This run uses the IHP SG13G2 PDK with a modified .lib file. The gates' delay, capacitance and power values were changed, so the results differ from those of the original IHP SG13G2. The other PDK files (.lef, .gds, wire RC) are unchanged.

File: config.mk
export PLATFORM = ihp-sg13g2
export DESIGN_NAME = uart_rx_param
export DESIGN_NICKNAME = d
export VERILOG_FILES = /design/src/rtl/uart_rx_param.sv
export SDC_FILE = /design/constraint.sdc
export NUM_CORES = 1
export LEC_CHECK = 0
export ABC_AREA = 1
export CORE_ASPECT_RATIO = 1.75
export CORE_MARGIN = 30
export CORE_UTILIZATION = 55
export DETAILED_ROUTE_END_ITERATION = 8
export DONT_BUFFER_PORTS = 1
export LIB_FILES = /design/modified/sg13g2_stdcell_typ_1p20V_25C.lib
export PLACE_DENSITY = 0.79
export SETUP_SLACK_MARGIN = 0.2
export SLEW_MARGIN = 10
export SYNTH_ARGS = -nofsm -noshare
export SYNTH_HDL_FRONTEND = slang
export SYNTH_SLANG_ARGS = --single-unit
File: constraint.sdc
create_clock -name clk_in -period 0.8 [get_ports clk_in]
set_input_delay 0.2 -clock clk_in [delete_from_list [all_inputs] [get_ports clk_in]]
set_output_delay 0.2 -clock clk_in [all_outputs]
set_load 0.1 [all_outputs]
File: src/rtl/uart_rx_param.sv
// Parametrised UART receiver: 5..9 data bits, none/odd/even parity, 1-2 stop bits,
// 3-sample majority voting, error flags and a valid/ack output handshake.
module uart_rx_param #(
  parameter int CLOCK_FREQ = 50_000_000,
  parameter int UART_BAUD  = 115200,
  parameter int DATA_BITS  = 8,
  parameter int PARITY     = 0,
  parameter int STOP_BITS  = 1
) (
  input  logic                 clk_in,
  input  logic                 rst_in,
  input  logic                 uart_rx_path,
  input  logic                 uart_rx_ack,
  output logic [DATA_BITS-1:0] uart_rx_data,
  output logic                 uart_rx_valid,
  output logic                 uart_rx_done,
  output logic                 uart_rx_parity_err,
  output logic                 uart_rx_frame_err,
  output logic                 uart_rx_break,
  output logic                 uart_rx_overrun,
  output logic                 uart_rx_busy
);
  localparam int DIV = CLOCK_FREQ / UART_BAUD;
  localparam int TW  = $clog2(DIV);
  localparam int BW  = $clog2(10);
  localparam logic [TW-1:0] T_S0   = TW'(DIV/2 - 1);
  localparam logic [TW-1:0] T_S1   = TW'(DIV/2);
  localparam logic [TW-1:0] T_VOTE = TW'(DIV/2 + 1);
  localparam logic [TW-1:0] T_END  = TW'(DIV - 1);
  localparam logic [BW-1:0] B_DLAST = BW'(DATA_BITS - 1);
  localparam logic [BW-1:0] B_SLAST = BW'(STOP_BITS - 1);

  typedef enum logic [2:0] {
    IDLE = 3'd0, START = 3'd1, DATA = 3'd2, PAR = 3'd3, STOP = 3'd4, WAIT_HIGH = 3'd5
  } state_t;

  function automatic logic parity_err(input logic [DATA_BITS-1:0] d, input logic p);
    logic x;
    x = ^{d, p};
    case (PARITY)
      1:       return ~x;
      2:       return x;
      default: return 1'b0;
    endcase
  endfunction

  logic       s1_q, s2_q, prev_q;
  logic [1:0] fill_q;
  logic       rxs, fall_s;

  // prev_q stays 0 until the synchronizer holds real line samples, so a line
  // that is low at reset release is not mistaken for a start edge.
  always_ff @(posedge clk_in or posedge rst_in) begin
    if (rst_in) begin
      s1_q   <= 1'b1;
      s2_q   <= 1'b1;
      fill_q <= 2'b00;
      prev_q <= 1'b0;
    end else begin
      s1_q   <= uart_rx_path;
      s2_q   <= s1_q;
      fill_q <= {fill_q[0], 1'b1};
      prev_q <= fill_q[1] & s2_q;
    end
  end

  assign rxs    = s2_q;
  assign fall_s = prev_q & ~rxs;

  state_t               state_q, state_d;
  logic [TW-1:0]        tcnt_q, tcnt_d;
  logic [BW-1:0]        bcnt_q, bcnt_d;
  logic [DATA_BITS-1:0] sh_q, sh_d, data_q, data_d;
  logic [1:0]           v_q, v_d;
  logic par_q, par_d, fe_q, fe_d;
  logic valid_q, valid_d, done_q, done_d, perr_q, perr_d, ferr_q, ferr_d;
  logic brk_q, brk_d, ovr_q, ovr_d, busy_q, busy_d;
  logic vote_s, at_vote_s, at_end_s, complete_s, fe_now_s;

  always_ff @(posedge clk_in or posedge rst_in) begin
    if (rst_in) begin
      state_q <= IDLE;
      tcnt_q  <= '0;
      bcnt_q  <= '0;
      sh_q    <= '0;
      v_q     <= 2'b00;
      par_q   <= 1'b0;
      fe_q    <= 1'b0;
      data_q  <= '0;
      valid_q <= 1'b0;
      done_q  <= 1'b0;
      perr_q  <= 1'b0;
      ferr_q  <= 1'b0;
      brk_q   <= 1'b0;
      ovr_q   <= 1'b0;
      busy_q  <= 1'b0;
    end else begin
      state_q <= state_d;
      tcnt_q  <= tcnt_d;
      bcnt_q  <= bcnt_d;
      sh_q    <= sh_d;
      v_q     <= v_d;
      par_q   <= par_d;
      fe_q    <= fe_d;
      data_q  <= data_d;
      valid_q <= valid_d;
      done_q  <= done_d;
      perr_q  <= perr_d;
      ferr_q  <= ferr_d;
      brk_q   <= brk_d;
      ovr_q   <= ovr_d;
      busy_q  <= busy_d;
    end
  end

  assign vote_s    = (v_q[0] & v_q[1]) | (v_q[0] & rxs) | (v_q[1] & rxs);
  assign at_vote_s = (tcnt_q == T_VOTE);
  assign at_end_s  = (tcnt_q == T_END);
  assign fe_now_s  = fe_q | ~vote_s;

  always_comb begin
    state_d    = state_q;
    tcnt_d     = at_end_s ? '0 : tcnt_q + TW'(1);
    bcnt_d     = bcnt_q;
    sh_d       = sh_q;
    par_d      = par_q;
    fe_d       = fe_q;
    v_d        = v_q;
    complete_s = 1'b0;
    if (tcnt_q == T_S0)      v_d[0] = rxs;
    else if (tcnt_q == T_S1) v_d[1] = rxs;
    else                     v_d    = v_q;
    case (state_q)
      IDLE: begin
        tcnt_d = '0;
        if (fall_s) state_d = START;
        else        state_d = IDLE;
      end
      START: begin
        if (at_vote_s && vote_s) begin
          state_d = IDLE;
        end else if (at_end_s) begin
          state_d = DATA;
          bcnt_d  = '0;
          fe_d    = 1'b0;
        end else begin
          state_d = START;
        end
      end
      DATA: begin
        if (at_vote_s) sh_d = {vote_s, sh_q[DATA_BITS-1:1]};
        else           sh_d = sh_q;
        if (at_end_s) begin
          if (bcnt_q == B_DLAST) begin
            bcnt_d  = '0;
            state_d = (PARITY != 0) ? PAR : STOP;
          end else begin
            bcnt_d  = bcnt_q + BW'(1);
          end
        end else begin
          bcnt_d = bcnt_q;
        end
      end
      PAR: begin
        if (at_vote_s) par_d = vote_s;
        else           par_d = par_q;
        if (at_end_s) begin
          state_d = STOP;
          bcnt_d  = '0;
        end else begin
          state_d = PAR;
        end
      end
      STOP: begin
        // The frame completes at the last stop-bit vote, half a bit early.
        if (at_vote_s) begin
          fe_d = fe_now_s;
          if (bcnt_q == B_SLAST) begin
            complete_s = 1'b1;
            state_d    = vote_s ? IDLE : WAIT_HIGH;
          end else begin
            state_d    = STOP;
          end
        end else if (at_end_s) begin
          bcnt_d = bcnt_q + BW'(1);
        end else begin
          bcnt_d = bcnt_q;
        end
      end
      WAIT_HIGH: begin
        tcnt_d = '0;
        if (rxs) state_d = IDLE;
        else     state_d = WAIT_HIGH;
      end
      default: begin
        state_d = IDLE;
        tcnt_d  = '0;
      end
    endcase
  end

  always_comb begin
    data_d  = data_q;
    perr_d  = perr_q;
    ferr_d  = ferr_q;
    brk_d   = brk_q;
    valid_d = valid_q;
    ovr_d   = ovr_q;
    done_d  = complete_s;
    busy_d  = (state_d != IDLE);
    if (complete_s) begin
      data_d  = sh_q;
      perr_d  = parity_err(sh_q, par_q);
      ferr_d  = fe_now_s;
      brk_d   = (sh_q == '0) && ((PARITY == 0) || !par_q) && fe_now_s;
      valid_d = 1'b1;
      ovr_d   = valid_q & ~uart_rx_ack;
    end else if (valid_q && uart_rx_ack) begin
      valid_d = 1'b0;
      ovr_d   = 1'b0;
    end else begin
      valid_d = valid_q;
    end
  end

  assign uart_rx_data       = data_q;
  assign uart_rx_valid      = valid_q;
  assign uart_rx_done       = done_q;
  assign uart_rx_parity_err = perr_q;
  assign uart_rx_frame_err  = ferr_q;
  assign uart_rx_break      = brk_q;
  assign uart_rx_overrun    = ovr_q;
  assign uart_rx_busy       = busy_q;
endmodule

File: ihp-sg13g2_excerpts/config.mk
# Some lines of ihp-sg13g2/config.mk
# A value set with ?= is a default, which the design's own settings replace.
export DONT_USE_CELLS += \
sg13g2_lgcp_1 \
sg13g2_sighold \
sg13g2_slgcp_1 \
sg13g2_dfrbp_2
export IO_PLACER_V ?= Metal2
export IO_PLACER_H ?= Metal3
export MIN_ROUTING_LAYER    ?= Metal2
export MAX_ROUTING_LAYER    ?= Metal5
File: ihp-sg13g2_excerpts/tech.lef
# Some lines of ihp-sg13g2/lef/sg13g2_tech.lef
LAYER Metal2
  TYPE ROUTING ;
  DIRECTION VERTICAL ;
  PITCH 0.48 ;
  WIDTH 0.20 ;
END Metal2
LAYER Metal3
  TYPE ROUTING ;
  DIRECTION HORIZONTAL ;
  PITCH 0.42 ;
  WIDTH 0.20 ;
END Metal3
LAYER Metal4
  TYPE ROUTING ;
  DIRECTION VERTICAL ;
  PITCH 0.48 ;
  WIDTH 0.20 ;
END Metal4
LAYER Metal5
  TYPE ROUTING ;
  DIRECTION HORIZONTAL ;
  PITCH 0.42 ;
  WIDTH 0.20 ;
END Metal5
# Some lines of ihp-sg13g2/lef/sg13g2_stdcell.lef
SITE CoreSite
  CLASS CORE ;
  SIZE 0.48 BY 3.78 ;
END CoreSite
File: ihp-sg13g2_excerpts/setRC.tcl
# Some lines of ihp-sg13g2/setRC.tcl
# kohm/um and pF/um, for estimates until the routed wires are extracted.
set_layer_rc -layer Metal2 -resistance 2.53519E-03 -capacitance 1.69121E-04
set_layer_rc -layer Metal3 -resistance 1.54329E-03 -capacitance 1.82832E-04
set_layer_rc -layer Metal4 -resistance 6.31424E-04 -capacitance 1.66454E-04
set_layer_rc -layer Metal5 -resistance 6.84051E-04 -capacitance 8.57431E-05
set_wire_rc -signal -resistance 2.07259E-03 -capacitance 1.73072E-04
set_wire_rc -clock -resistance 2.48603E-03 -capacitance 1.44812E-04
File: ihp-sg13g2_excerpts/modified/cells.lib
/* modified .lib (not the original values) */
/* Excerpt of the modified library that the flow read. Cells: for some kinds of gate, the type with
   the most total area after synthesis (run 1). Some cells of the worst setup path after synthesis
   (run 1) are included. Delay tables are given for some arcs of that path, cut to the rows and
   columns near its slews and loads. Where several tables fit an arc's edges, the slowest sets its
   delay; tables that set no delay on this path are left out. The other tables are samples, cut to
   their first index points. Other cells, attributes and tables are omitted. */
/* /design/modified/sg13g2_stdcell_typ_1p20V_25C.lib (modified) */
library (sg13g2_stdcell_typ_1p20V_25C) {
  delay_model : table_lookup;
  capacitive_load_unit (1,pf);
  leakage_power_unit : "1pW";
  time_unit : "1ns";
  voltage_unit : "1V";
  nom_voltage : 1.2;
  power_lut_template (POWER_7x7ds1) {
    variable_1 : input_transition_time;
    variable_2 : total_output_net_capacitance;
  }
  lu_table_template (TIMING_DELAY_7x7ds1) {
    variable_1 : input_net_transition;
    variable_2 : total_output_net_capacitance;
  }
  power_lut_template (passive_POWER_7x1ds1) {
    variable_1 : input_transition_time;
  }
  cell (sg13g2_a21oi_1) {
    area : 9.072;
    cell_leakage_power : 112.187;
    pin (Y) {
      direction : "output";
      function : "!((A1*A2)+B1)";
      max_capacitance : 0.3;
      timing () {
        related_pin : "A1";
        timing_sense : negative_unate;
        timing_type : combinational;
        cell_rise (TIMING_DELAY_7x7ds1) {
          index_1 ("0.0186, 0.0966");
          index_2 ("0.001, 0.0234, 0.039");
          values ( \
            "0.0375282, 0.142962, 0.214989", \
            "0.0581182, 0.16893, 0.241295" \
          );
        }
      }
    }
    pin (A1) {
      direction : "input";
      capacitance : 0.00259197;
    }
    pin (A2) {
      direction : "input";
      capacitance : 0.00262256;
    }
    pin (B1) {
      direction : "input";
      capacitance : 0.00247533;
    }
  }
  cell (sg13g2_and2_1) {
    area : 9.072;
    cell_leakage_power : 147.243;
    pin (X) {
      direction : "output";
      function : "(A*B)";
      max_capacitance : 0.3;
      timing () {
        related_pin : "A";
        timing_sense : positive_unate;
        timing_type : combinational;
        cell_rise (TIMING_DELAY_7x7ds1) {
          index_1 ("0.0186, 0.0966");
          index_2 ("0.001, 0.0234, 0.039");
          values ( \
            "0.0384525, 0.0783476, 0.103695", \
            "0.0571226, 0.0975821, 0.122886" \
          );
        }
      }
    }
    pin (A) {
      direction : "input";
      capacitance : 0.00302565;
    }
    pin (B) {
      direction : "input";
      capacitance : 0.00301798;
    }
  }
  cell (sg13g2_buf_16) {
    area : 45.36;
    cell_leakage_power : 1801.01;
    pin (X) {
      direction : "output";
      function : "A";
      max_capacitance : 4.8;
    }
    pin (A) {
      direction : "input";
      capacitance : 0.0129579;
    }
  }
  cell (sg13g2_buf_4) {
    area : 14.5152;
    pin (X) {
      direction : "output";
      function : "A";
      max_capacitance : 1.2;
      timing () {
        related_pin : "A";
        timing_sense : positive_unate;
        timing_type : combinational;
        cell_fall (TIMING_DELAY_7x7ds1) {
          index_1 ("0.0186, 0.0966, 0.174");
          index_2 ("0.001, 0.0936");
          values ( \
            "0.0437112, 0.0886522", \
            "0.0698916, 0.115539", \
            "0.0871675, 0.134275" \
          );
        }
      }
    }
    pin (A) {
      direction : "input";
      capacitance : 0.00281363;
    }
  }
  cell (sg13g2_dfrbpq_1) {
    area : 48.9888;
    cell_leakage_power : 387.992;
    pin (Q) {
      direction : "output";
      function : "IQ";
      max_capacitance : 0.3;
      timing () {
        related_pin : "CLK";
        timing_sense : non_unate;
        timing_type : rising_edge;
        cell_rise (TIMING_DELAY_7x7ds1) {
          index_1 ("0.0186, 0.0966, 0.174");
          index_2 ("0.001, 0.0234");
          values ( \
            "0.104729, 0.148443", \
            "0.129902, 0.174", \
            "0.1471, 0.191118" \
          );
        }
      }
    }
    pin (CLK) {
      direction : "input";
      capacitance : 0.00210496;
      internal_power () {
        rise_power (passive_POWER_7x1ds1) {
          index_1 ("0.0186, 0.0966");
          values ( \
            "0.0184482, 0.017803" \
          );
        }
      }
    }
    pin (D) {
      direction : "input";
      capacitance : 0.00107891;
    }
    pin (RESET_B) {
      direction : "input";
      capacitance : 0.00386586;
    }
    ff (IQ,IQN) {
      clear : "RESET_B'";
      clocked_on : "CLK";
      next_state : "D";
    }
  }
  cell (sg13g2_inv_1) {
    area : 5.4432;
    cell_leakage_power : 51.6626;
    pin (Y) {
      direction : "output";
      function : "!(A)";
      max_capacitance : 0.3;
      timing () {
        related_pin : "A";
        timing_sense : negative_unate;
        timing_type : combinational;
        cell_fall (TIMING_DELAY_7x7ds1) {
          index_1 ("0.0186, 0.0966");
          index_2 ("0.001, 0.0234, 0.039");
          values ( \
            "0.012328, 0.0447319, 0.066097", \
            "0.0246042, 0.073067, 0.0963988" \
          );
        }
      }
    }
    pin (A) {
      direction : "input";
      capacitance : 0.00275275;
    }
  }
  cell (sg13g2_mux2_2) {
    area : 19.9584;
    cell_leakage_power : 324.757;
    pin (X) {
      direction : "output";
      function : "(!S*A0)+(S*A1)";
      max_capacitance : 0.6;
      timing () {
        related_pin : "A0";
        timing_sense : positive_unate;
        timing_type : combinational;
        cell_rise (TIMING_DELAY_7x7ds1) {
          index_1 ("0.0186, 0.0966");
          index_2 ("0.001, 0.0468, 0.078");
          values ( \
            "0.0513065, 0.0956243, 0.120825", \
            "0.0727827, 0.117356, 0.142515" \
          );
        }
      }
    }
    pin (A0) {
      direction : "input";
      capacitance : 0.00218994;
    }
    pin (A1) {
      direction : "input";
      capacitance : 0.00227146;
    }
    pin (S) {
      direction : "input";
      capacitance : 0.00398332;
    }
  }
  cell (sg13g2_nand2_1) {
    area : 7.2576;
    cell_leakage_power : 103.994;
    pin (Y) {
      direction : "output";
      function : "!(A*B)";
      max_capacitance : 0.3;
      internal_power () {
        related_pin : "B";
        rise_power (POWER_7x7ds1) {
          index_1 ("0.0186, 0.0966, 0.174");
          index_2 ("0.001, 0.0234");
          values ( \
            "0.00239769, 0.00257904", \
            "0.00221017, 0.00241171", \
            "0.00235317, 0.00233591" \
          );
        }
      }
    }
    pin (A) {
      direction : "input";
      capacitance : 0.00288593;
    }
    pin (B) {
      direction : "input";
      capacitance : 0.00297812;
    }
  }
  cell (sg13g2_nand2_2) {
    area : 10.8864;
    pin (Y) {
      direction : "output";
      function : "!(A*B)";
      max_capacitance : 0.6;
      timing () {
        related_pin : "A";
        timing_sense : negative_unate;
        timing_type : combinational;
        cell_fall (TIMING_DELAY_7x7ds1) {
          index_1 ("0.0186, 0.0966, 0.174");
          index_2 ("0.001, 0.0468, 0.078");
          values ( \
            "0.0244279, 0.113069, 0.171587", \
            "0.0428245, 0.149499, 0.208728", \
            "0.0532043, 0.181142, 0.244005" \
          );
        }
      }
    }
    pin (A) {
      direction : "input";
      capacitance : 0.00559162;
    }
    pin (B) {
      direction : "input";
      capacitance : 0.00571313;
    }
  }
  cell (sg13g2_nor2_1) {
    area : 7.2576;
    cell_leakage_power : 63.0219;
    pin (Y) {
      direction : "output";
      function : "!(A+B)";
      max_capacitance : 0.3;
    }
    pin (A) {
      direction : "input";
      capacitance : 0.00319271;
    }
    pin (B) {
      direction : "input";
      capacitance : 0.00306501;
    }
  }
  cell (sg13g2_nor2_2) {
    area : 10.8864;
    pin (Y) {
      direction : "output";
      function : "!(A+B)";
      max_capacitance : 0.3;
      timing () {
        related_pin : "B";
        timing_sense : negative_unate;
        timing_type : combinational;
        cell_rise (TIMING_DELAY_7x7ds1) {
          index_1 ("0.0186, 0.0966, 0.174");
          index_2 ("0.001, 0.0234, 0.039");
          values ( \
            "0.0264018, 0.0844196, 0.123229", \
            "0.0438472, 0.113256, 0.152936", \
            "0.0528241, 0.137371, 0.180561" \
          );
        }
      }
    }
    pin (A) {
      direction : "input";
      capacitance : 0.00609349;
    }
    pin (B) {
      direction : "input";
      capacitance : 0.00588454;
    }
  }
  cell (sg13g2_o21ai_1) {
    area : 9.072;
    cell_leakage_power : 100.046;
    pin (Y) {
      direction : "output";
      function : "!((A1+A2)*B1)";
      max_capacitance : 0.3;
      timing () {
        related_pin : "B1";
        timing_sense : negative_unate;
        timing_type : combinational;
        when : "(!A1 * A2)";
        cell_fall (TIMING_DELAY_7x7ds1) {
          index_1 ("0.0186, 0.0966");
          index_2 ("0.001, 0.0234");
          values ( \
            "0.0232047, 0.09532", \
            "0.0390022, 0.125328" \
          );
        }
      }
      internal_power () {
        related_pin : "B1";
        rise_power (POWER_7x7ds1) {
          index_1 ("0.0186, 0.0966, 0.174");
          index_2 ("0.001, 0.0234");
          values ( \
            "0.0021922, 0.00285698", \
            "0.00199367, 0.00255146", \
            "0.00218561, 0.00236421" \
          );
        }
      }
    }
    pin (A1) {
      direction : "input";
      capacitance : 0.00269724;
    }
    pin (A2) {
      direction : "input";
      capacitance : 0.00267248;
    }
    pin (B1) {
      direction : "input";
      capacitance : 0.0025677;
    }
  }
  cell (sg13g2_or3_1) {
    area : 12.7008;
    cell_leakage_power : 117.046;
    pin (X) {
      direction : "output";
      function : "(A+B+C)";
      max_capacitance : 0.3;
      timing () {
        related_pin : "C";
        timing_sense : positive_unate;
        timing_type : combinational;
        cell_fall (TIMING_DELAY_7x7ds1) {
          index_1 ("0.0186, 0.0966");
          index_2 ("0.001, 0.0234");
          values ( \
            "0.061952, 0.103048", \
            "0.0777178, 0.119172" \
          );
        }
      }
    }
    pin (A) {
      direction : "input";
      capacitance : 0.00225698;
    }
    pin (B) {
      direction : "input";
      capacitance : 0.00219904;
    }
    pin (C) {
      direction : "input";
      capacitance : 0.00209068;
    }
  }
  cell (sg13g2_tiehi) {
    area : 7.2576;
    cell_leakage_power : 52.8402;
    pin (L_HI) {
      direction : "output";
      function : "1";
    }
  }
  cell (sg13g2_xor2_1) {
    area : 14.5152;
    cell_leakage_power : 175.576;
    pin (X) {
      direction : "output";
      function : "(A^B)";
      max_capacitance : 0.3;
      timing () {
        related_pin : "A";
        timing_sense : non_unate;
        timing_type : combinational;
        cell_rise (TIMING_DELAY_7x7ds1) {
          index_1 ("0.0186, 0.0966");
          index_2 ("0.001, 0.0234");
          values ( \
            "0.0317121, 0.10296", \
            "0.0471634, 0.120834" \
          );
        }
      }
    }
    pin (A) {
      direction : "input";
      capacitance : 0.00597508;
    }
    pin (B) {
      direction : "input";
      capacitance : 0.00534103;
    }
  }
}
(results with the modified .lib)
[Use of the excerpt's cells after synthesis (run 1)]
Instances and area
  dfrbpq_1: count 46, area 2253.5 um^2
  nand2_1: count 39, area 283.0 um^2
  o21ai_1: count 27, area 244.9 um^2
  inv_1: count 25, area 136.1 um^2
  nor2_1: count 18, area 130.6 um^2
  a21oi_1: count 10, area 90.7 um^2
  nor2_2: count 7, area 76.2 um^2
  and2_1: count 7, area 63.5 um^2
  or3_1: count 4, area 50.8 um^2
  buf_16: count 1, area 45.4 um^2
  nand2_2: count 3, area 32.7 um^2
  mux2_2: count 1, area 20.0 um^2
  buf_4: count 1, area 14.5 um^2
  xor2_1: count 1, area 14.5 um^2
  tiehi: count 1, area 7.3 um^2
  types not in the excerpt (15): count 39, area 408.2 um^2
  all cells: count 230, area 3871.9 um^2

[Slew, load and delay along the worst setup path after synthesis (run 1)]
Ideal clock, no wire load.
Start of the path
  path kind: register -> register
  launch clock arrival: 0.0000 ns
Arcs
  dfrbpq_1: pins CLK->Q, edges rise->rise, slew at the input 0.0000 ns, output load 0.0142 pF, cell delay 0.1245 ns, output arrival 0.1245 ns
  inv_1: pins A->Y, edges rise->fall, slew at the input 0.0455 ns, output load 0.0057 pF, cell delay 0.0246 ns, output arrival 0.1491 ns
  nor2_2: pins B->Y, edges fall->rise, slew at the input 0.0180 ns, output load 0.0057 pF, cell delay 0.0384 ns, output arrival 0.1875 ns
  nand2_2: pins A->Y, edges rise->fall, slew at the input 0.0367 ns, output load 0.0078 pF, cell delay 0.0426 ns, output arrival 0.2300 ns
  or3_1: pins C->X, edges fall->fall, slew at the input 0.0342 ns, output load 0.0064 pF, cell delay 0.0750 ns, output arrival 0.3051 ns
  buf_8: pins A->X, edges fall->fall, slew at the input 0.0245 ns, output load 0.0171 pF, cell delay 0.0501 ns, output arrival 0.3552 ns
  nand2b_2: pins A_N->Y, edges fall->fall, slew at the input 0.0156 ns, output load 0.0198 pF, cell delay 0.1103 ns, output arrival 0.4654 ns
  buf_4: pins A->X, edges fall->fall, slew at the input 0.0720 ns, output load 0.0259 pF, cell delay 0.0738 ns, output arrival 0.5393 ns
  nand2_1: pins A->Y, edges fall->rise, slew at the input 0.0252 ns, output load 0.0026 pF, cell delay 0.0258 ns, output arrival 0.5651 ns
  o21ai_1: pins B1->Y, edges rise->fall, slew at the input 0.0223 ns, output load 0.0011 pF, cell delay 0.0242 ns, output arrival 0.5893 ns
At the end point
  arrival: 0.5893 ns
  data required time: 0.7209 ns
  slack: 0.1316 ns

(results with the modified .lib)
==> PnR_summary.wiki, run 1 <==
{| class="wikitable"
! Metric !! Value
|-
| Initial core utilization || 56.2%
|-
| Pre-Repair DR Iteration Count || 4
|-
| Post-synthesis sequential element count || 46
|-
| Per-cell via count in the routed design || 5.80
|-
| Result of the run || complete, no violations
|-
| Port Buffer Count || 0
|-
| Worst setup EP type || register
|-
| Setup repair after global routing missed its margin || yes
|-
| Largest net degree at the start of global routing || 9
|-
| Ant diodes || 0
|-
| Internal power contribution || 0.00645 W
|-
| Required time of the critical path || 0.87 ns
|-
| Total Power || 0.00735 W
|-
| Total GRT Usage || 4.97%
|-
| Max-fanout violation count || 0
|-
| Largest fanout of any net on the critical path || 5
|-
| Slew of the pin with the lowest slew margin || 0.283 ns
|-
| Number of primary I/O pins || 19
|-
| Clk sinks || 46
|-
| Synthesized area per cell || 16.8 um2
|-
| Clock insertion delay at the later pin of the skew report || 0.15 ns
|-
| Most frequently used flop master after synthesis || dfrbpq_1
|-
| Leakage dissipation || 150 nW
|-
| Global-route wire length before repair || 11500 um
|-
| Cell count after synthesis || 230
|-
| Post-placement cell area || 3910 um2
|-
| Root cell of the clock tree || buf_4
|-
| # Taps || 0
|-
| Total core area || 6890 um2
|-
| CTS tree || built
|-
| Cell area after layout || 4930 um2
|-
| Data arrival time of the critical path || 0.82 ns
|-
| Critical Setup Path Class || register to register
|-
| Critical Path Source Type || register
|-
| Routed vias || 1856
|-
| YS warnings || 1
|-
| Average detailed-routed wire length per instance || 23.4 um
|-
| Final hold viol count || 0
|-
| Number of fill cells in the layout || 286
|-
| Post-synthesis cell area || 3870 um2
|-
| Number of placement rows || 29
|-
| Share of synthesized area occupied by flip-flops and latches || 58.2%
|-
| Die Span X || 123 um
|-
| Shortest clock period the worst path allows after layout || 0.755 ns
|-
| Net switching power || 0.000906 W
|-
| Share of final-layout standard cells stronger than drive strength 1 || 38.8%
|-
| Switching power share of the total || 12.3%
|-
| Violation count after the first detailed-routing iteration || 137
|-
| Number of distinct library cells after synthesis || 30
|-
| Vertical extent of the die || 171 um
|-
| Aggregate global routing overflow || 0
|-
| Area of the die || 21100 um2
|-
| Worst Hold Class || input port to register
|-
| Level count of the clock H-tree || 3
|-
| CTS Buf Count || 9
|-
| Final period utilization || 94.4%
|-
| Total number of nets in the final design || 319
|-
| Post-DP HPWL || 4660 um
|-
| Power density of the placed cells || 1490 nW/um2
|-
| Headroom to the max-slew limit || 88.7%
|-
| Worst IR Drop VDD || 12000 uV
|-
| Routed wire length || 7480 um
|-
| Number of antenna violations at the first check in global routing || 0
|-
| Weighted congestion at the end of routability-driven global placement || 0.496
|-
| Pins over their slew limit || 0
|-
| Max capacitance violation total || 0
|-
| Count of endpoints failing setup in the final report || 0
|-
| Syn-to-layout area delta || 27.4%
|-
| Bufs on Longest Clock Path || 2
|-
| Core utilization of the finished layout || 71.5%
|-
| Clk pin slew, worst setup/hold paths || 0.03 ns
|-
| Clock tree skew after final layout || 0.00645 ns
|-
| Number of global-route vias before repair || 1747
|-
| Syn nets || 234
|-
| Count of nets left with antenna violations after detail routing || 0
|-
| Portion of total power attributed to combinational logic || 9.8%
|-
| Peak Freq || 1.32 GHz
|-
| Aggregate negative setup slack || 0 ns
|-
| Final-layout worst hold slack || 0.0842 ns
|-
| DRC errors left || 0
|-
| Share of power burned in the clock network || 13.6%
|-
| Sequential group share of total power || 76.6%
|}
-- cells in the mapped netlist, types with 2 or more instances --
cell	number	area share, %
nand2_1	39	7.3
nor4_1	2	0.56
a21oi_1	10	2.3
nand3_1	8	1.9
dfrbpq_1	46	58
and2_1	7	1.6
nor2_1	18	3.4
inv_1	25	3.5
nor2_2	7	2.0
nand2b_1	2	0.47
nor3_1	7	1.6
nand2_2	3	0.84
inv_4	3	0.84
and3_1	4	1.3
o21ai_1	27	6.3
or3_1	4	1.3
inv_2	2	0.37
or2_1	4	0.94
-- timing repair --
item                       CTS  global route
setup endpoints to repair   52            43
hold buffers                 0             0
gates resized for setup     65            25
pin swaps                   22            22
setup buffers               43            20
-- registers in the layout (all words and copies together), names as in the netlist, 2 cells and up --
signal	flops
bcnt_q	4
fill_q	2
sh_q	8
state_q	3
tcnt_q	9
uart_rx_data	8
v_q	2
-- power by group through the flow --
stage	combinational, W	sequential [W]	clock [W]
3_5_place_dp	0.000348	0.00566	0
3_3_place_gp	0.000344	0.00565	0
4_1_cts	0.000589	0.00562	0.00102
5_1_grt	0.000768	0.00563	0.00112
6_report	0.000719	0.00563	0.00100
2_1_floorplan	0.000277	0.00563	0
-- final cells by class --
cell class / instances / area (um2) / area share [%]
Sequential cell: 46 / 2290 / 46.5
Multi-Input combinational cell: 148 / 1530 / 31.0
Timing Repair Buffer: 78 / 719 / 14.6
Inverter: 30 / 192 / 3.90
Clock buffer: 16 / 185 / 3.75
Tie cell: 2 / 14.5 / 0.294
-- cells by family after synthesis --
family	count (synthesis)	synth area share, %
and+or+nand+nor	108	24.3
other	2	0.375
AOI/OAI and AO/OA	37	8.67
muxes	2	0.984
DFF	46	58.2
buffers and inverters	34	7.08
xor gates and xnor gates	1	0.375
-- critical path: stages, from the launching register on --
cell,delay (ns)
dfrbpq_2,0.14
nor2_2,0.08
nand2_2,0.05
or3_1,0.09
buf_8,0.05
nor2_2,0.06
buf_2,0.06
inv_4,0.02
buf_8,0.05
nand3_1,0.04
o21ai_1,0.04
-- cells in the final DEF (no fill, tap or decap), types with 15 or more instances in the layout --
cell	synthesis	layout
o21ai_1	27	27
nand2_2	3	25
buf_2	0	16
nor2_2	7	15
buf_1	1	62
nand2_1	39	17
inv_1	25	20
dfrbpq_1	46	24
dfrbpq_2	0	22
-- final timing paths --
kind	slack (ns)	startpoint	cells after the start	to
worst max-delay path	0.04	tcnt_q[2]	10	uart_rx_overrun
worst max register to register	0.04	tcnt_q[2]	10	uart_rx_overrun
worst min-delay path	0.08	uart_rx_path	1	s1_q
worst min register to register	0.13	fill_q[0]	0	fill_q[1]
min in group asynchronous	0.17	rst_in	1	state_q[0]
max in group asynchronous	0.46	rst_in	2	bcnt_q[0]
-- metrics by stage --
step           std cells  setup slack, ns
2_1_floorplan        230            0.137
3_5_place_dp         241           0.0516
5_1_grt              320          0.00672
4_1_cts              300            0.115
6_report             320           0.0448
3_3_place_gp         241           0.0718
-- routing by layer --
layer	part of all wire, %	wire (um)	track usage, %	vias to the layer above
Metal5	0	0	0	-
Metal4	7.4	556	0.605	0
Metal3	31	2350	5.35	75
Metal2	61	4570	15.4	828
Metal1	-	-	-	953
Power figures use the tool's default switching activity.
==> inputs of run 2 (changes only) <==
- CORE_ASPECT_RATIO: 1.75 -> 1.2
(results with the modified .lib)
==> PnR_summary.wiki, run 2 (synthesized netlist as in run 1, its figures left out) <==
{| class="wikitable"
! Metric !! Value
|-
| Result of the run || complete, no violations (unchanged)
|-
| Slew of the pin with the lowest slew margin || 0.162 ns (was 0.283 ns)
|-
| CTS tree || built (unchanged)
|-
| Weighted congestion at the end of routability-driven global placement || 0.494 (was 0.496)
|-
| Number of primary I/O pins || 19 (unchanged)
|-
| Count of endpoints failing setup in the final report || 0 (unchanged)
|-
| Leakage dissipation || 150 nW (about the same)
|-
| Total number of nets in the final design || 321 (was 319)
|-
| Port Buffer Count || 0 (unchanged)
|-
| Critical Setup Path Class || register to register (unchanged)
|-
| Top library cells by usage in the layout, fill and taps aside || buf_1, o21ai_1, nand2_2, dfrbpq_2 (was buf_1, o21ai_1, nand2_2)
|-
| Critical Path Source Type || register (unchanged)
|-
| Final period utilization || 89.3% (was 94.4%)
|-
| Vertical extent of the die || 152 um (was 171 um)
|-
| Max-fanout violation count || 0 (unchanged)
|-
| Worst path top cell family by delay || simple AND/OR/NAND/NOR gates (unchanged)
|-
| Headroom to the max-slew limit || 93.5% (was 88.7%)
|-
| Final-layout worst hold slack || 0.0894 ns (was 0.0842 ns)
|-
| Clock tree skew after final layout || 0.00649 ns (was 0.00645 ns)
|-
| Count of nets left with antenna violations after detail routing || 0 (unchanged)
|-
| Max capacitance violation total || 0 (unchanged)
|-
| Share of final-layout standard cells stronger than drive strength 1 || 36.6% (was 38.8%)
|-
| Largest net degree at the start of global routing || 9 (unchanged)
|-
| Detailed-routing wirelength on Metal2 || 4160 um (was 4570 um)
|-
| # Taps || 0 (unchanged)
|-
| Register-to-Register Path Depth || 6 (was 10)
|-
| Routed vias || 1880 (was 1856)
|-
| Required time of the critical path || 0.85 ns (was 0.87 ns)
|-
| Clk pin slew, worst setup/hold paths || 0.03 ns (about the same)
|-
| Largest fanout of any net on the critical path || 6 (was 5)
|-
| Worst IR Drop VDD || 10400 uV (was 12000 uV)
|-
| Worst setup EP type || register (unchanged)
|-
| Metal3 WL || 2600 um (was 2350 um)
|-
| Clk sinks || 46 (unchanged)
|-
| Data arrival time of the critical path || 0.77 ns (was 0.82 ns)
|-
| Clock insertion delay at the later pin of the skew report || 0.14 ns (was 0.15 ns)
|-
| Worst Setup EP || sh_q[0] (was uart_rx_overrun)
|-
| Bufs on Longest Clock Path || 2 (unchanged)
|-
| Global-route wire length before repair || 10600 um (was 11500 um)
|-
| Reg-to-reg endpoint || sh_q[0] (was uart_rx_overrun)
|-
| Post-DP HPWL || 4210 um (was 4660 um)
|-
| Violation count after the first detailed-routing iteration || 169 (was 137)
|-
| Syn-to-layout area delta || 29.1% (was 27.4%)
|-
| Root cell of the clock tree || buf_4 (unchanged)
|-
| Reg-to-Reg Start || tcnt_q[0] (was tcnt_q[2])
|-
| Power density of the placed cells || 1450 nW/um2 (was 1490 nW/um2)
|-
| Shortest clock period the worst path allows after layout || 0.715 ns (was 0.755 ns)
|-
| Area of the die || 20800 um2 (was 21100 um2)
|-
| Number of global-route vias before repair || 1742 (was 1747)
|-
| Aggregate global routing overflow || 0 (unchanged)
|-
| Number of antenna violations at the first check in global routing || 0 (unchanged)
|-
| Worst setup path start || tcnt_q[0] (was tcnt_q[2])
|-
| List of cells traversed by the critical path || inv_1, nand2_2, or3_1, nand2b_2, buf_8, o21ai_1 (was nor2_2, nand2_2, or3_1, buf_8, nor2_2, buf_2, inv_4, buf_8, nand3_1, o21ai_1)
|-
| Highest cell delay on the worst timing path || 0.14 ns (about the same)
|-
| Total core area || 6920 um2 (was 6890 um2)
|-
| Count of buffering cells on the critical path with inverters included || 2 (was 4)
|-
| Die Span X || 137 um (was 123 um)
|-
| Routed wire length || 7250 um (was 7480 um)
|-
| CP max-delay cell || nand2b_2 (was dfrbpq_2)
|-
| Most frequent standard cell in the layout excluding fill and tap cells || buf_1 (unchanged)
|-
| Stages on worst setup path || 6 (was 10)
|-
| Level count of the clock H-tree || 3 (unchanged)
|-
| Total GRT Usage || 4.53% (was 4.97%)
|-
| Pins over their slew limit || 0 (unchanged)
|-
| Average detailed-routed wire length per instance || 22.5 um (was 23.4 um)
|-
| Largest reg by FF count || tcnt_q (unchanged)
|-
| Initial core utilization || 55.9% (was 56.2%)
|-
| Ant diodes || 0 (unchanged)
|-
| Top routing layer used || Metal4 (unchanged)
|-
| Number of placement rows || 24 (was 29)
|-
| Setup repair after global routing missed its margin || yes (unchanged)
|-
| Final setup slack of the worst path || 0.0853 ns (was 0.0448 ns)
|-
| CTS Buf Count || 9 (unchanged)
|-
| Worst Hold Class || input port to register (unchanged)
|-
| Pre-Repair DR Iteration Count || 4 (unchanged)
|-
| Core utilization of the finished layout || 72.2% (was 71.5%)
|-
| Metal4 Routed Length || 484 um (was 556 um)
|-
| DRC errors left || 0 (unchanged)
|-
| Peak Freq || 1.40 GHz (was 1.32 GHz)
|-
| R2r setup slk || 0.09 ns (was 0.04 ns)
|-
| Worst setup slack before clock tree synthesis || 0.0519 ns (was 0.0516 ns)
|-
| Hold buffer count at CTS || 0 (unchanged)
|-
| Final hold viol count || 0 (unchanged)
|-
| Aggregate negative setup slack || 0 ns (unchanged)
|-
| Largest register FFs || 9 (unchanged)
|-
| Per-cell via count in the routed design || 5.84 (was 5.80)
|}
## run 2: cell types whose count changed in the layout (fill, tap and decap cells not counted), moves of 2 or more
cell and change:
nor2_2 -3, buf_8 +4, dfrbpq_2 +4, buf_1 +4, buf_2 -6, nor2_1 +3
nor3_2 -2, nor3_1 +2, dfrbpq_1 -4
## run 2: how the worst min path moves through the flow
stage                     slack [ns]  depth (start not counted)   endpoint         start
final                           0.09                          1       s1_q  uart_rx_path
after global routing            0.07                          1       s1_q  uart_rx_path
after CTS                       0.08                          1       s1_q  uart_rx_path
after detailed placement        0.12                          0        rxs          s1_q
after global placement          0.12                          0        rxs          s1_q
after floorplan                 0.12                          0  fill_q[1]     fill_q[0]
## run 2: cell type report
class | count | area (um2)
inverter | 30 | 192
multi-input combinational | 148 | 1490
clock buffer | 16 | 185
fill | 289 | 1930
sequential | 46 | 2300
timing repair buffer | 80 | 818
tie | 2 | 14.5
## run 2: layer usage
layer   up-vias  GRT usage [%]
Metal1      956              -
Metal3       75           6.21
Metal5        -              0
Metal4        0         0.0863
Metal2      849           12.4
## run 2: power breakdown
part           internal (W)  switching, W
Clock              0.000564      0.000430
Sequential          0.00552      0.000111
Combinational      0.000297      0.000298
Total               0.00639      0.000840
## run 2: worst reg2reg max path: stages, from the launching register on
cell and delay [ns]:
dfrbpq_2 0.13, inv_1 0.05, nand2_2 0.06, or3_1 0.12
nand2b_2 0.14, buf_8 0.07, o21ai_1 0.07
## run 2: through the flow
step	area, um2	cells	power, W
final	5000	322	0.00723
after CTS	4640	302	0.00711
after global routing	5000	322	0.00740
after detailed placement	3940	244	0.00598
after floorplan	3900	230	0.00590
after global placement	3940	244	0.00598
## run 2: timing repair
action                                  CTS  global route
pin swaps                                16            19
setup buffers                            42            20
resized for setup                        58            32
endpoints found under the setup margin   50            41
==> inputs of run 3 (changes only) <==
- ABC_AREA: 1 -> not set
(results with the modified .lib)
==> PnR_summary.wiki, run 3 <==
{| class="wikitable"
! Metric !! Value
|-
| Result of the run || complete, no violations (unchanged)
|-
| Number of fill cells in the layout || 308 (was 289)
|-
| Critical Setup Path Class || register to register (unchanged)
|-
| Worst Hold Class || input port to register (unchanged)
|-
| Total GRT Usage || 4.19% (was 4.53%)
|-
| Largest reg by FF count || tcnt_q (unchanged)
|-
| Register-to-Register Path Depth || 6 (unchanged)
|-
| Share of final-layout standard cells stronger than drive strength 1 || 27.3% (was 36.6%)
|-
| Global-route wire length before repair || 10200 um (was 10600 um)
|-
| Max capacitance violation total || 0 (unchanged)
|-
| Reg-to-reg endpoint || uart_rx_data[2] (was sh_q[0])
|-
| Total Power || 0.00729 W (was 0.00723 W)
|-
| Most instantiated library cell after synthesis || dfrbpq_1 (unchanged)
|-
| Hold buffer count at CTS || 0 (unchanged)
|-
| Syn-to-layout area delta || 19.1% (was 29.1%)
|-
| Fraction of post-synthesis cell area in the top cell type by area || 56.8% (was 58.2%)
|-
| Worst setup EP type || register (unchanged)
|-
| Clk pin slew, worst setup/hold paths || 0.03 ns (about the same)
|-
| Post-DP HPWL || 4730 um (was 4210 um)
|-
| Number of primary I/O pins || 19 (unchanged)
|-
| Largest area contributor in the netlist || dfrbpq_1 (unchanged)
|-
| Slew of the pin with the lowest slew margin || 0.158 ns (was 0.162 ns)
|-
| Synthesized area per cell || 18.8 um2 (was 16.8 um2)
|-
| Ant diodes || 0 (unchanged)
|-
| Area of the die || 21000 um2 (was 20800 um2)
|-
| YS warnings || 1 (unchanged)
|-
| Worst setup path start || tcnt_q[7] (was tcnt_q[0])
|-
| Detailed-routing wirelength on Metal2 || 3810 um (was 4160 um)
|-
| Final setup slack of the worst path || 0.0144 ns (was 0.0853 ns)
|-
| DRC errors left || 0 (unchanged)
|-
| Largest net degree at the start of global routing || 9 (unchanged)
|-
| CTS tree || built (unchanged)
|-
| Bufs on Longest Clock Path || 2 (unchanged)
|-
| Number of placement rows || 24 (unchanged)
|-
| Initial core utilization || 56.6% (was 55.9%)
|-
| Worst setup slack before clock tree synthesis || 0.0170 ns (was 0.0519 ns)
|-
| Level count of the clock H-tree || 3 (unchanged)
|-
| Average detailed-routed wire length per instance || 24.0 um (was 22.5 um)
|-
| Max-fanout violation count || 0 (unchanged)
|-
| Data arrival time of the critical path || 0.85 ns (was 0.77 ns)
|-
| Per-cell via count in the routed design || 5.98 (was 5.84)
|-
| Largest fanout of any net on the critical path || 5 (was 6)
|-
| Worst Setup EP || uart_rx_data[2] (was sh_q[0])
|-
| Required time of the critical path || 0.86 ns (was 0.85 ns)
|-
| Leakage dissipation || 165 nW (was 150 nW)
|-
| Final hold viol count || 0 (unchanged)
|-
| Clock tree skew after final layout || 0.00630 ns (was 0.00649 ns)
|-
| Setup repair after global routing missed its margin || yes (unchanged)
|-
| Count of endpoints failing setup in the final report || 0 (unchanged)
|-
| Count of nets left with antenna violations after detail routing || 0 (unchanged)
|-
| Number of global-route vias before repair || 1628 (was 1742)
|-
| Final period utilization || 98.2% (was 89.3%)
|-
| R2r setup slk || 0.01 ns (was 0.09 ns)
|-
| Total core area || 7010 um2 (was 6920 um2)
|-
| Weighted congestion at the end of routability-driven global placement || 0.490 (was 0.494)
|-
| Clk sinks || 46 (unchanged)
|-
| Most frequent standard cell in the layout excluding fill and tap cells || buf_1 (unchanged)
|-
| Total number of nets in the final design || 277 (was 321)
|-
| Clock insertion delay at the later pin of the skew report || 0.14 ns (about the same)
|-
| Routed wire length || 6660 um (was 7250 um)
|-
| Share of synthesized area occupied by flip-flops and latches || 56.8% (was 58.2%)
|-
| Number of distinct library cells after synthesis || 28 (was 30)
|-
| Syn nets || 215 (was 234)
|-
| Aggregate global routing overflow || 0 (unchanged)
|-
| Cell count after synthesis || 211 (was 230)
|-
| Critical Path Source Type || register (unchanged)
|-
| Shortest clock period the worst path allows after layout || 0.786 ns (was 0.715 ns)
|-
| Root cell of the clock tree || buf_4 (unchanged)
|-
| Metal4 Routed Length || 204 um (was 484 um)
|-
| Vertical extent of the die || 153 um (was 152 um)
|-
| Top routing layer used || Metal4 (unchanged)
|-
| Port Buffer Count || 0 (unchanged)
|-
| CTS Buf Count || 9 (unchanged)
|-
| Die Span X || 138 um (was 137 um)
|-
| Worst IR Drop VDD || 20600 uV (was 10400 uV)
|-
| # Taps || 0 (unchanged)
|-
| Leading post-synthesis cells by instance count || dfrbpq_1, nor2_1, mux2_1 (was dfrbpq_1, nand2_1, o21ai_1)
|-
| Violation count after the first detailed-routing iteration || 80 (was 169)
|-
| Power density of the placed cells || 1540 nW/um2 (was 1450 nW/um2)
|-
| Final-layout worst hold slack || 0.0896 ns (was 0.0894 ns)
|-
| Metal3 WL || 2650 um (was 2600 um)
|-
| Peak Freq || 1.27 GHz (was 1.40 GHz)
|-
| Largest register FFs || 9 (unchanged)
|-
| Pre-Repair DR Iteration Count || 4 (unchanged)
|-
| Pins over their slew limit || 0 (unchanged)
|-
| Most frequently used flop master after synthesis || dfrbpq_1 (unchanged)
|-
| Headroom to the max-slew limit || 93.7% (was 93.5%)
|-
| Number of antenna violations at the first check in global routing || 0 (unchanged)
|-
| Top library cells by usage in the layout, fill and taps aside || buf_1, dfrbpq_1, dfrbpq_2 (was buf_1, o21ai_1, nand2_2, dfrbpq_2)
|-
| Non-filler cells in the finished layout || 278 (was 322)
|-
| Post-placement cell count || 242 (was 244)
|-
| Post-synthesis sequential element count || 46 (unchanged)
|-
| Post-synthesis cell area || 3970 um2 (was 3870 um2)
|-
| Leading cell types by total area after synthesis || dfrbpq_1, mux2_1, nor2_1, nand4_1, o21ai_1 (was dfrbpq_1, nand2_1, o21ai_1, inv_1, nor2_1)
|-
| Reg-to-Reg Start || tcnt_q[7] (was tcnt_q[0])
|-
| Routed vias || 1663 (was 1880)
|}
## run 3: changes by cell type after synthesis, sizes merged, moves of 4 or more
cell and change:
and2 -6, mux2 +17, nor2b +5, nand2 -27, or3 -4, xor2 +6
buf +9, and3 -4, o21ai -14, nand4 +12, a21o +5, inv -21
## run 3: metal layers
layer | vias up | global-route usage, %
Metal1 | 890 | -
Metal4 | 0 | 0
Metal5 | - | 0
Metal2 | 730 | 11.5
Metal3 | 43 | 5.92
## run 3: final cells by class
type	count	area, um2	area share [%]
repair buffers	64	590	12.5
flip-flops and latches	46	2290	48.5
tie cells	2	14.5	0.307
multi-input cells	141	1590	33.7
inverters	9	50.8	1.07
clock buffers	16	185	3.92
## run 3: repair_timing
item	CTS	global route
gates resized for setup	45	13
endpoints found under the setup margin	52	41
setup buffers	13	7
pin swaps	18	14
hold endpoints to repair	0	0
## run 3: logic make-up after synthesis
family	Yosys count	share of synthesized area [%]
buffers and inverters	22	4.62
other	2	0.366
and+or+nand+nor	86	19.6
xor gates and xnor gates	9	3.29
muxes	19	8.69
AOI/OAI and AO/OA	27	6.67
DFF	46	56.8
## run 3: critical path: stages, from the launching register on
cell and delay (ns):
dfrbpq_2 0.12, nand4_1 0.10, buf_2 0.07, or3_2 0.11, nor3_2 0.12, buf_2 0.10, mux2_1 0.09
## run 3: worst min path at each step
stage / start / to / slack, ns / depth (start not counted)
6_report: uart_rx_path / s1_q / 0.09 / 1
5_1_grt: uart_rx_path / s1_q / 0.07 / 1
4_1_cts: uart_rx_path / s1_q / 0.08 / 1
3_5_place_dp: fill_q[0] / fill_q[1] / 0.12 / 0
3_3_place_gp: s1_q / rxs / 0.12 / 0
2_1_floorplan: fill_q[0] / fill_q[1] / 0.12 / 0
## run 3: report_power, final
part / switching, W / total [W] / internal (W)
clock network: 0.000428 / 0.000992 / 0.000564
logic: 0.000315 / 0.000670 / 0.000355
registers: 0.000119 / 0.00563 / 0.00551
## run 3: per-stage QoR
stage	setup TNS, ns	cell area [um2]	util, %
2_1_floorplan	0	4040	-
3_3_place_gp	0	4180	59.7
3_5_place_dp	0	4180	59.7
4_1_cts	0	4620	65.8
5_1_grt	-0.241	4730	67.4
6_report	0	4730	67.4
